--- config.mk ---
export PLATFORM = asap7
export DESIGN_NAME = key_cond
export DESIGN_NICKNAME = d
export VERILOG_FILES = /design/src/rtl/key_cond_pkg.sv /design/src/rtl/key_cond_chan.sv /design/src/rtl/key_cond.sv
export SDC_FILE = /design/constraint.sdc
export NUM_CORES = 1
export LEC_CHECK = 0
export BUFFER_PORTS_ARGS = -buffer_cell BUFx2_ASAP7_75t_R
export CORE_MARGIN = 1
export CORE_UTILIZATION = 30
export CORNER = BC
export CTS_CLUSTER_DIAMETER = 5
export CTS_CLUSTER_SIZE = 16
export DETAILED_ROUTE_END_ITERATION = 12
export PLACE_DENSITY = 0.45
export SYNTH_ARGS = -nofsm -noshare
export SYNTH_HDL_FRONTEND = slang
export SYNTH_SLANG_ARGS = --single-unit
--- constraint.sdc ---
# times in ps, capacitances in fF
create_clock -name i_clk -period 300 [get_ports i_clk]
set_input_delay 30 -clock i_clk [delete_from_list [all_inputs] [get_ports i_clk]]
set_output_delay 30 -clock i_clk [all_outputs]
set_load 1 [all_outputs]
--- src/rtl/key_cond_pkg.sv ---
// Shared types and default timing for the pushbutton conditioner.
// Defaults assume a 50 MHz system clock.
package key_cond_pkg;

  typedef enum logic [1:0] {
    S_UP  = 2'd0,
    S_DLY = 2'd1,
    S_RPT = 2'd2
  } rpt_state_e;

  localparam int unsigned DEBOUNCE_CYC_DEF = 1_000_000;  // 20 ms
  localparam int unsigned REPEAT_DLY_DEF   = 25_000_000; // 500 ms
  localparam int unsigned REPEAT_PER_DEF   = 5_000_000;  // 100 ms

  function automatic int unsigned max_u(input int unsigned a, input int unsigned b);
    return (a > b) ? a : b;
  endfunction

endpackage

--- src/rtl/key_cond_chan.sv ---
// Single key channel: two-flop synchronizer, debounce counter, press/release
// edge pulses and an optional auto-repeat FSM.
module key_cond_chan
  import key_cond_pkg::*;
#(
  parameter int unsigned DEBOUNCE_CYC = DEBOUNCE_CYC_DEF,
  parameter int unsigned REPEAT_DLY   = REPEAT_DLY_DEF,
  parameter int unsigned REPEAT_PER   = REPEAT_PER_DEF,
  parameter bit          REPEAT_EN    = 1'b0
) (
  input  logic i_clk,
  input  logic i_srst,
  input  logic i_key,
  output logic o_level,
  output logic o_press,
  output logic o_release,
  output logic o_rpt
);

  localparam int unsigned DB_W    = $clog2(DEBOUNCE_CYC);
  localparam int unsigned RPT_MAX = max_u(REPEAT_DLY, REPEAT_PER);
  localparam int unsigned RC_W    = (RPT_MAX > 1) ? $clog2(RPT_MAX) : 1;

  logic            sync1_q, sync2_q;
  logic            sync_pressed;
  logic [DB_W-1:0] db_cnt_q, db_cnt_d;
  logic            level_q, level_d;
  logic            press_q, release_q;
  logic            rpt_q, rpt_d;
  rpt_state_e      state_q, state_d;
  logic [RC_W-1:0] rcnt_q, rcnt_d;

  assign sync_pressed = ~sync2_q;

  // A new level must be seen DEBOUNCE_CYC consecutive cycles; any match restarts.
  always_comb begin
    db_cnt_d = '0;
    level_d  = level_q;
    if (sync_pressed != level_q) begin
      if (db_cnt_q == DB_W'(DEBOUNCE_CYC - 1)) begin
        level_d = ~level_q;
      end else begin
        db_cnt_d = db_cnt_q + DB_W'(1);
      end
    end
  end

  // Down-counter shared by the initial delay and the repeat period.
  always_comb begin
    state_d = state_q;
    rcnt_d  = rcnt_q;
    rpt_d   = 1'b0;
    if (!REPEAT_EN) begin
      state_d = S_UP;
      rcnt_d  = '0;
    end else begin
      unique case (state_q)
        S_UP: begin
          if (level_d) begin
            state_d = S_DLY;
            rcnt_d  = RC_W'(REPEAT_DLY - 1);
          end
        end
        S_DLY, S_RPT: begin
          if (!level_d) begin
            state_d = S_UP;
            rcnt_d  = '0;
          end else if (rcnt_q == '0) begin
            rpt_d   = 1'b1;
            state_d = S_RPT;
            rcnt_d  = RC_W'(REPEAT_PER - 1);
          end else begin
            rcnt_d = rcnt_q - RC_W'(1);
          end
        end
        default: begin
          state_d = S_UP;
          rcnt_d  = '0;
        end
      endcase
    end
  end

  always_ff @(posedge i_clk) begin
    if (i_srst) begin
      sync1_q   <= 1'b1;
      sync2_q   <= 1'b1;
      db_cnt_q  <= '0;
      level_q   <= 1'b0;
      press_q   <= 1'b0;
      release_q <= 1'b0;
      rpt_q     <= 1'b0;
      state_q   <= S_UP;
      rcnt_q    <= '0;
    end else begin
      sync1_q   <= i_key;
      sync2_q   <= sync1_q;
      db_cnt_q  <= db_cnt_d;
      level_q   <= level_d;
      press_q   <= level_d & ~level_q;
      release_q <= ~level_d & level_q;
      rpt_q     <= rpt_d;
      state_q   <= state_d;
      rcnt_q    <= rcnt_d;
    end
  end

  assign o_level   = level_q;
  assign o_press   = press_q;
  assign o_release = release_q;
  assign o_rpt     = rpt_q;

endmodule

--- src/rtl/key_cond.sv ---
// Pushbutton conditioner: NUM_KEYS independent debounced channels with
// press/release pulses and per-key auto-repeat.
module key_cond
  import key_cond_pkg::*;
#(
  parameter int unsigned          NUM_KEYS     = 4,
  parameter int unsigned          DEBOUNCE_CYC = DEBOUNCE_CYC_DEF,
  parameter int unsigned          REPEAT_DLY   = REPEAT_DLY_DEF,
  parameter int unsigned          REPEAT_PER   = REPEAT_PER_DEF,
  parameter logic [NUM_KEYS-1:0]  REPEAT_MASK  = NUM_KEYS'(4'b0100)
) (
  input  logic                i_clk,
  input  logic                i_srst,
  input  logic [NUM_KEYS-1:0] i_key,
  output logic [NUM_KEYS-1:0] o_level,
  output logic [NUM_KEYS-1:0] o_press,
  output logic [NUM_KEYS-1:0] o_release,
  output logic [NUM_KEYS-1:0] o_rpt
);

  for (genvar g = 0; g < NUM_KEYS; g++) begin : g_chan
    key_cond_chan #(
      .DEBOUNCE_CYC (DEBOUNCE_CYC),
      .REPEAT_DLY   (REPEAT_DLY),
      .REPEAT_PER   (REPEAT_PER),
      .REPEAT_EN    (REPEAT_MASK[g])
    ) u_chan (
      .i_clk     (i_clk),
      .i_srst    (i_srst),
      .i_key     (i_key[g]),
      .o_level   (o_level[g]),
      .o_press   (o_press[g]),
      .o_release (o_release[g]),
      .o_rpt     (o_rpt[g])
    );
  end

endmodule

==> results of run 1 <==
## through the flow
stage	setup WS [ps]	instance area, um2	instances	hold WS, ps
detailed placement	19.0	88.8	763	30.6
floorplan	6.63	85.7	647	30.4
global placement	20.7	88.8	763	30.8
finish	18.2	95.1	803	3.47
CTS	18.5	95.1	803	2.94
global route	10.2	95.1	803	1.79
## cell usage after synthesis, types with 6 or more instances
master,count
AND5x1,8
OR3x1,33
OR5x1,15
XOR2x2,17
XNOR2x2,16
OR2x2,24
OAI21x1,24
AND4x1,28
BUFx2,36
AND2x2,34
AND3x1,77
INVx1,52
OA211x2,11
AOI21x1,6
NOR2x1,11
DFFHQNx1,128
NAND2x1,63
OA21x2,12
AO21x1,21
OR4x1,9
## sequential cells by signal (all words and copies together), names as in the netlist
| register | flops |
|---|---|
| g_chan.u_chan.sync2_q | 4 |
| g_chan.u_chan.sync1_q | 4 |
| g_chan.u_chan.state_q | 2 |
| g_chan.u_chan.o_level | 4 |
| g_chan.u_chan.o_press | 4 |
| g_chan.u_chan.o_release | 4 |
| g_chan.u_chan.o_rpt | 1 |
| g_chan.u_chan.db_cnt_q | 80 |
| g_chan.u_chan.rcnt_q | 25 |
## where the power goes
part	leakage, nW	total, mW	internal (mW)	switching [mW]
logic	36.2	0.0229	0.0102	0.0126
registers	20.9	0.649	0.646	0.00250
clock network	5.34	0.775	0.482	0.293
total	62.4	1.45	1.14	0.309
## per-layer routing
metal | vias up | share of wire | track usage
M5 | 0 | 0.016 | 0.0117
M1 | 2255 | - | -
M3 | 131 | 0.48 | 0.0982
M7 | - | 0 | 0
M6 | 0 | 0 | 0
M2 | 2944 | 0.46 | 0.125
M4 | 24 | 0.050 | 0.0177
## how the worst max path moves through the flow
stage / startpoint / endpoint / cells past startpoint
2_1_floorplan: g_chan[2].u_chan.db_cnt_q[0] / g_chan[2].u_chan.db_cnt_q[19] / 8
3_3_place_gp: g_chan[2].u_chan.db_cnt_q[0] / g_chan[2].u_chan.db_cnt_q[19] / 7
3_5_place_dp: g_chan[2].u_chan.db_cnt_q[0] / g_chan[2].u_chan.db_cnt_q[19] / 7
4_1_cts: g_chan[2].u_chan.db_cnt_q[0] / g_chan[2].u_chan.db_cnt_q[19] / 7
5_1_grt: g_chan[2].u_chan.db_cnt_q[0] / g_chan[2].u_chan.db_cnt_q[19] / 7
6_report: g_chan[2].u_chan.db_cnt_q[0] / g_chan[2].u_chan.db_cnt_q[19] / 7
## cell families (layout without fill, tap and decap cells)
logic type | count (synthesis) | in the layout | synth area share
AND/OR/NAND/NOR | 309 | 309 | 0.334
flip-flops | 128 | 128 | 0.436
buffers and inverters | 91 | 123 | 0.0613
AO/OA/AOI/OAI | 82 | 82 | 0.105
XOR/XNOR | 34 | 34 | 0.0639
other | 1 | 3 | 0.000511
## worst reg2reg max path, stage by stage, from the launching register on
cell and delay (ps):
DFFHQNx1 49, OR5x1 45, OR5x1 39, OR5x1 37, OR5x1 45, OR3x1 30
XNOR2x1 17, AND2x2 14
## final cells by class
class | count | area [um2] | share of cell area
tap | 124 | 3.62 | 0.0380
inverter | 52 | 2.27 | 0.0239
clock buffer | 23 | 4.94 | 0.0520
sequential | 128 | 37.3 | 0.392
timing repair buffer | 39 | 3.03 | 0.0319
multi-input combinational | 425 | 43.0 | 0.452
clock inverter | 9 | 0.787 | 0.00828
tie | 3 | 0.131 | 0.00138
## repair_timing
item / CTS / global route
hold buffers: 8 / 0
endpoints found under the hold margin: 4 / 0
setup buffers: 0 / 0
==> run_results.csv, run 1 <==
group,metric,value,unit
outcome,status,"complete, no violations",
cells_and_area,nets,672,
synthesis,netlist_area,85.6,um2
power_and_ir_drop,power_density,15200,mW/mm2
power_and_ir_drop,total_leakage_power,62.4,nW
grt,grt.total_usage,0.0517,
detailed_routing,drt-pass1-iter-count,3,
worst_setup_path,worstSetupStartpointType,"register",
grt,grt_max_degree,21,
cells_and_area,num_antenna_cells,0,
sta,fmax,3550,MHz
min_path,hp-class,"input port to register",
detailed_routing,drt-initial-drc-count,119,
place,io_buffers,18,
detailed_routing,m2_length,672,um
worst_setup_path,slowest_delay,49,ps
min_path,whs_endpoint,"g_chan[2].u_chan.rcnt_q[14]",
sta,tightestPinTransition,112,ps
worst_setup_path,worstRegToRegCells,7,
worst_setup_path,end_kind,"register",
grt,grt_pass1_vias,5145,
min_path,hp-start,"i_srst",
clock_tree,insertion_delay,63,ps
sta,finalCriticalPeriod,282,ps
synthesis,synth_ff_type,"DFFHQNx1",
worst_setup_path,path_buf_inv,0,
clock_tree,h-tree-depth,4,
sta,setup_violations,0,
detailed_routing,vias_per_cell,6.67,
run,maxCapViolations,0,
grt,grt_pass1_wl,2450,um
detailed_routing,vias,5354,
worst_setup_path,cp.arrival,338,ps
sta,skew,5.17,ps
synthesis,yosys_register_bits,128,
worst_setup_path,regToRegStartpoint,"g_chan[2].u_chan.db_cnt_q[0]",
synthesis,synth.distinct_cells,32,
sta,rsz0062_at_grt,"no",
cells_and_area,final_common_cell,"DFFHQNx1",
clock_tree,numCtsBuffers,17,
sta,maxSlewHeadroom,0.651,
clock_tree,cts_tree,"built",
worst_setup_path,critical_path.top_delay_family,"simple AND/OR/NAND/NOR gates",
die,rows,62,
worst_setup_path,crit_type,"register to register",
worst_setup_path,r2r_slack,18,ps
synthesis,synth_top_area_frac,0.436,
synthesis,synth_top_cell_by_area,"DFFHQNx1",
place,routabilityCongestion,0.530,
worst_setup_path,crit_fanout,5,
synthesis,synthArstFlopShare,0,
worst_setup_path,r2r-end,"g_chan[2].u_chan.db_cnt_q[19]",
synthesis,ys_seq_area_frac,0.436,
cells_and_area,final_util,0.337,
detailed_routing,wire_per_inst,1.82,um
power_and_ir_drop,ir_worst_vdd,4.03,mV
cells_and_area,layout-drive-gt1-share,0.280,
die,core_area,282,um2
synthesis,synthCells,645,
worst_setup_path,slowest_stage,"DFFHQNx1",
detailed_routing,drc,0,
die,start_util,0.304,
cells_and_area,fillers,1307,
clock_tree,clock-root-buffer,"BUFx4",
clock_tree,clk_pin_slew,14,ps
synthesis,synth_area_leaders,"DFFHQNx1 (44%), AND3x1 (7.9%), NAND2x1 (6.4%), AND2x2 (3.5%), OR3x1 (3.4%)",
clock_tree,cts_resized,0,
die,die_y,18.9,um
detailed_routing,drtAntennaViolNets,0,
grt,grt_remaining_overflow,0,
cells_and_area,final_cell_mix,"DFFHQNx1 (128), AND3x1 (77), NAND2x1 (63), INVx1 (52), AND2x2 (34)",
worst_setup_path,crit_required,356,ps
min_path,hold_depth,3,
detailed_routing,m3WireLength,696,um
power_and_ir_drop,p_total,1.45,mW
sta,final_hold_viol_count,0,
sta,period_share,0.939,
die,num_io_pins,22,
die,chipWidth,18.9,um
clock_tree,clock-sinks,128,
worst_setup_path,cp_common_cell,"OR5x1",
detailed_routing,routed_wirelength,1470,um
detailed_routing,dr_wl_m4,73,um
synthesis,yosysWarnings,1,
sta,finalSetupTns,0,ps
synthesis,syn-mean-instance-area,0.133,um2
sta,finalMaxSlewViolations,0,
worst_setup_path,crit_path_cell_trace,"OR5x1, OR5x1, OR5x1, OR5x1, OR3x1, XNOR2x1, AND2x2",
die,die_area,357,um2
clock_tree,cts_buffer_depth,2,
place,dpl.hpwl,1020,um
cells_and_area,syn2layout_area_growth,11.1,%
No activity file was read; power rests on OpenSTA's default activity.
==> run 2, diff against run 1 <==
--- a/config.mk
+++ b/config.mk
@@ -6,7 +6,7 @@
 export NUM_CORES = 1
 export LEC_CHECK = 0
 export BUFFER_PORTS_ARGS = -buffer_cell BUFx2_ASAP7_75t_R
-export CORE_MARGIN = 1
+export CORE_MARGIN = 2.5
 export CORE_UTILIZATION = 30
 export CORNER = BC
 export CTS_CLUSTER_DIAMETER = 5
==> run_results.csv, run 2 (synthesized netlist as in run 1, its figures left out) <==
group,metric,value,unit
place,dpl.hpwl,1030,um
detailed_routing,drtAntennaViolNets,0,
clock_tree,clk_pin_slew,12,ps
sta,fmax,3600,MHz
cells_and_area,final_cell_mix,"DFFHQNx1 (128), AND3x1 (77), NAND2x1 (63), INVx1 (52), AND2x2 (34)",
power_and_ir_drop,intPower,1.22,mW
run,maxCapViolations,0,
worst_setup_path,end_kind,"register",
power_and_ir_drop,power.switching,0.305,mW
cells_and_area,regMostFlops,"g_chan.u_chan.db_cnt_q",
place,io_buffers,18,
grt,grt_remaining_overflow,0,
detailed_routing,vias,5356,
detailed_routing,drt-initial-drc-count,95,
min_path,hp-class,"input port to register",
clock_tree,cts_buffer_depth,2,
cells_and_area,nets,670,
power_and_ir_drop,comb_power_share,0.015,
sta,finalSetupTns,0,ps
detailed_routing,dr_wl_m4,86,um
cells_and_area,syn2layout_area_growth,11.6,%
power_and_ir_drop,p_total,1.52,mW
die,rows,61,
cells_and_area,fillers,1269,
clock_tree,insertion_delay,64,ps
sta,period_share,0.925,
sta,final_hold_viol_count,0,
sta,fin_ws,22.5,ps
place,place_area,88.5,um2
sta,tightestPinTransition,112,ps
grt,grt_pass1_wl,2430,um
sta,maxSlewHeadroom,0.650,
cells_and_area,layout-drive-gt1-share,0.277,
detailed_routing,wire_per_inst,1.85,um
power_and_ir_drop,seq_power_share,0.426,
clock_tree,cts_tree,"built",
clock_tree,clock-root-buffer,"BUFx4",
worst_setup_path,cp.arrival,332,ps
power_and_ir_drop,total_leakage_power,62.9,nW
detailed_routing,drc,0,
outcome,status,"complete, no violations",
worst_setup_path,crit_type,"register to register",
sta,finalMaxSlewViolations,0,
detailed_routing,routed_wirelength,1480,um
clock_tree,clock-sinks,128,
grt,grt_pass1_vias,5129,
cells_and_area,largest_reg_flops,80,
die,num_io_pins,22,
sta,rsz0062_at_grt,"no",
place,place_ws,18.0,ps
clock_tree,cts_setup_buffers,0,
worst_setup_path,crit_fanout,5,
sta,setup_violations,0,
detailed_routing,vias_per_cell,6.71,
die,start_util,0.309,
die,die_area,479,um2
detailed_routing,m3WireLength,692,um
clock_tree,h-tree-depth,4,
die,die_y,21.9,um
place,routabilityCongestion,0.520,
cells_and_area,num_antenna_cells,0,
cells_and_area,reg_top3,"g_chan.u_chan.db_cnt_q (80), g_chan.u_chan.rcnt_q (25)",
cells_and_area,final_common_cell,"DFFHQNx1",
detailed_routing,m2_length,675,um
power_and_ir_drop,netSwitchingFraction,0.201,
clock_tree,numCtsBuffers,17,
cells_and_area,final_cell_area,95.5,um2
worst_setup_path,worstSetupStartpointType,"register",
power_and_ir_drop,power_density,15900,mW/mm2
grt,grt.total_usage,0.0380,
sta,skew,5.90,ps
grt,grt_max_degree,21,
power_and_ir_drop,clkPwrFrac,0.558,
worst_setup_path,crit_required,355,ps
detailed_routing,drt-pass1-iter-count,2,
die,core_area,277,um2
die,chipWidth,21.9,um
power_and_ir_drop,ir_worst_vdd,4.53,mV
sta,finalCriticalPeriod,277,ps
[run 2: cell count changes in the layout (fill, tap and decap cells not counted)]
| cell | change |
|---|---|
| BUFx6f | +1 |
| INVx3 | -1 |
| INVx5 | -2 |
| BUFx12 | +2 |
| BUFx3 | -4 |
| INVx6 | +1 |
| BUFx2 | -1 |
| BUFx24 | +1 |
[run 2: area by class of cell]
type	instances	area (um2)	share of cell area
inverters	52	2.27	0.0238
clock inverters	7	0.627	0.00656
repair buffers	37	2.90	0.0304
multi-input cells	425	43.0	0.450
well taps	122	3.56	0.0372
clock buffers	24	5.70	0.0597
flip-flops and latches	128	37.3	0.391
tie cells	3	0.131	0.00137
[run 2: path summary, 6_finish.rpt]
check                                  endpoint                         start  cells past startpoint  slack (ps)
setup / recovery  g_chan[2].u_chan.db_cnt_q[19]  g_chan[2].u_chan.db_cnt_q[0]                      7          23
hold reg to reg        g_chan[1].u_chan.sync2_q      g_chan[1].u_chan.sync1_q                      1          29
setup reg to reg  g_chan[2].u_chan.db_cnt_q[19]  g_chan[2].u_chan.db_cnt_q[0]                      7          23
hold / removal         g_chan[2].u_chan.sync1_q                      i_key[2]                      4           4
[run 2: metal layers]
layer / up-vias / share of wire / global-route usage
M5: 0 / 0.014 / 0.0101
M2: 2933 / 0.46 / 0.0891
M6: 0 / 0 / 0
M3: 156 / 0.47 / 0.0711
M1: 2249 / - / -
M7: - / 0 / 0
M4: 18 / 0.058 / 0.0154
[run 2: worst max-delay path: stages (launching register included)]
cell	delay, ps
DFFHQNx1	48
OR5x1	45
OR5x1	38
OR5x1	37
OR5x1	45
OR3x1	29
XNOR2x1	10
AND2x2	16
[run 2: repair_timing]
item / in CTS / in global routing
gates resized for setup: 0 / 0
hold buffers: 9 / 0
setup endpoints to repair: 0 / 0
hold endpoints to repair: 5 / 0
[run 2: through the flow]
step,instances,utilization,hold WS (ps)
2_1_floorplan,647,-,30.4
3_3_place_gp,758,0.319,30.5
3_5_place_dp,758,0.319,31.1
4_1_cts,798,0.344,2.66
5_1_grt,798,0.344,0.877
6_report,798,0.344,4.04
[run 2: power groups by stage]
stage	sequential (mW)	clock (mW)	combinational, mW
after floorplan	0.669	0	0.0184
after global placement	0.669	0	0.0207
after CTS	0.649	0.864	0.0234
final	0.649	0.849	0.0230
after global routing	0.648	0.884	0.0245
after detailed placement	0.669	0	0.0209
==> run 3, diff against run 2 <==
--- a/config.mk
+++ b/config.mk
@@ -9,6 +9,7 @@
 export CORE_MARGIN = 2.5
 export CORE_UTILIZATION = 30
 export CORNER = BC
+export CTS_BUF_LIST = BUFx4_ASAP7_75t_R
 export CTS_CLUSTER_DIAMETER = 5
 export CTS_CLUSTER_SIZE = 16
 export DETAILED_ROUTE_END_ITERATION = 12
==> run_results.csv, run 3 (synthesized netlist as in run 1, its figures left out) <==
group,metric,value,unit
outcome,status,"complete, no violations",
worst_setup_path,end_kind,"register",
sta,final_hold_viol_count,0,
place,place_area,88.5,um2
clock_tree,cts_tree,"built",
worst_setup_path,worstSetupStartpointType,"register",
clock_tree,clk_pin_slew,17,ps
detailed_routing,drtAntennaViolNets,0,
place,dp.cells,758,
place,place_ws,18.0,ps
clock_tree,insertion_delay,56,ps
sta,finalCriticalPeriod,278,ps
clock_tree,h-tree-depth,4,
cells_and_area,num_antenna_cells,0,
worst_setup_path,regToRegStartpoint,"g_chan[2].u_chan.db_cnt_q[0]",
sta,tightestPinTransition,114,ps
cells_and_area,final_common_cell,"DFFHQNx1",
cells_and_area,reg_top3,"g_chan.u_chan.db_cnt_q (80), g_chan.u_chan.rcnt_q (25)",
sta,skew,5.12,ps
clock_tree,clock-sinks,128,
detailed_routing,vias_per_cell,6.75,
cells_and_area,syn2layout_area_growth,7.46,%
sta,finalMaxSlewViolations,0,
die,core_area,277,um2
power_and_ir_drop,ir_worst_vdd,3.28,mV
worst_setup_path,crit_required,348,ps
sta,period_share,0.927,
sta,rsz0062_at_grt,"no",
cells_and_area,nets,669,
cells_and_area,fillers,1271,
cells_and_area,regMostFlops,"g_chan.u_chan.db_cnt_q",
worst_setup_path,startpoint,"g_chan[2].u_chan.db_cnt_q[0]",
grt,grt.total_usage,0.0377,
die,start_util,0.309,
detailed_routing,vias,5381,
min_path,hp-start,"i_srst",
cells_and_area,layout-drive-gt1-share,0.276,
worst_setup_path,worstRegToRegCells,7,
die,num_io_pins,22,
clock_tree,cts_buffer_depth,2,
detailed_routing,routed_wirelength,1470,um
grt,grt_max_degree,21,
grt,grt_pass1_wl,2420,um
sta,fin_ws,21.8,ps
cells_and_area,largest_reg_flops,80,
sta,fmax,3590,MHz
grt,grt_remaining_overflow,0,
detailed_routing,drt-pass1-iter-count,2,
detailed_routing,wire_per_inst,1.85,um
die,die_y,21.9,um
place,dpl.hpwl,1030,um
worst_setup_path,r2r_slack,22,ps
place,io_buffers,18,
cells_and_area,final_cell_area,92.0,um2
clock_tree,clock-root-buffer,"BUFx4",
die,chipWidth,21.9,um
die,rows,61,
worst_setup_path,crit_fanout,5,
min_path,hp-class,"input port to register",
grt,grt_pass1_vias,5106,
sta,finalSetupTns,0,ps
sta,setup_violations,0,
clock_tree,cts_setup_buffers,0,
power_and_ir_drop,total_leakage_power,58.9,nW
clock_tree,numCtsBuffers,17,
worst_setup_path,crit_type,"register to register",
worst_setup_path,cp.arrival,326,ps
detailed_routing,drt-initial-drc-count,106,
die,die_area,479,um2
cells_and_area,layout.cells.non_filler,797,
detailed_routing,drc,0,
power_and_ir_drop,power_density,11900,mW/mm2
sta,maxSlewHeadroom,0.645,
min_path,hold_depth,2,
place,routabilityCongestion,0.520,
cells_and_area,final_cell_mix,"DFFHQNx1 (128), AND3x1 (77), NAND2x1 (63), INVx1 (52), AND2x2 (34)",
power_and_ir_drop,p_total,1.09,mW
run,maxCapViolations,0,
## run 3: changes by cell type in the layout (fill, tap and decap cells not counted), sizes merged
cell / change
BUF: -8
INV: +7
## run 3: area by class of cell
cell class / instances / area (um2) / share of cell area
flip-flops and latches: 128 / 37.3 / 0.406
clock buffers: 17 / 1.74 / 0.0189
well taps: 122 / 3.56 / 0.0387
repair buffers: 36 / 2.83 / 0.0307
inverters: 52 / 2.27 / 0.0247
multi-input cells: 425 / 43.0 / 0.467
clock inverters: 14 / 1.15 / 0.0125
tie cells: 3 / 0.131 / 0.00143
## run 3: final timing paths
check | to
min | g_chan[2].u_chan.rcnt_q[14]
min reg2reg | g_chan[1].u_chan.sync2_q
max | g_chan[2].u_chan.db_cnt_q[19]
max reg2reg | g_chan[2].u_chan.db_cnt_q[19]
## run 3: what timing repair did
item / CTS / global route
hold endpoints to repair: 4 / 0
hold buffers: 8 / 0
gates resized for setup: 0 / 0
## run 3: where the power goes
part	leakage [nW]	switching (mW)	total, mW	internal, mW
sequential	20.9	0.00246	0.644	0.642
combinational	35.9	0.0126	0.0227	0.0101
clock	2.13	0.265	0.426	0.161
## run 3: metrics by stage
step / hold WS (ps) / utilization
after floorplan: 30.4 / -
after global placement: 30.5 / 0.319
after detailed placement: 31.1 / 0.319
after CTS: 3.31 / 0.332
after global routing: 4.80 / 0.332
final: 5.33 / 0.332
## run 3: metal layers
| layer | GRT usage | part of all wire | wire (um) |
|---|---|---|---|
| M4 | 0.0159 | 0.060 | 88 |
| M3 | 0.0715 | 0.47 | 694 |
| M5 | 0.00863 | 0.014 | 21 |
| M6 | 0 | 0 | 0 |
| M7 | 0 | 0 | 0 |
| M2 | 0.0882 | 0.45 | 669 |
## run 3: worst max-delay path: stages, from the launching register on
cell,delay (ps)
DFFHQNx1,49
OR5x1,45
OR5x1,38
OR5x1,37
OR5x1,45
OR3x1,29
XNOR2x1,10
AND2x2,16
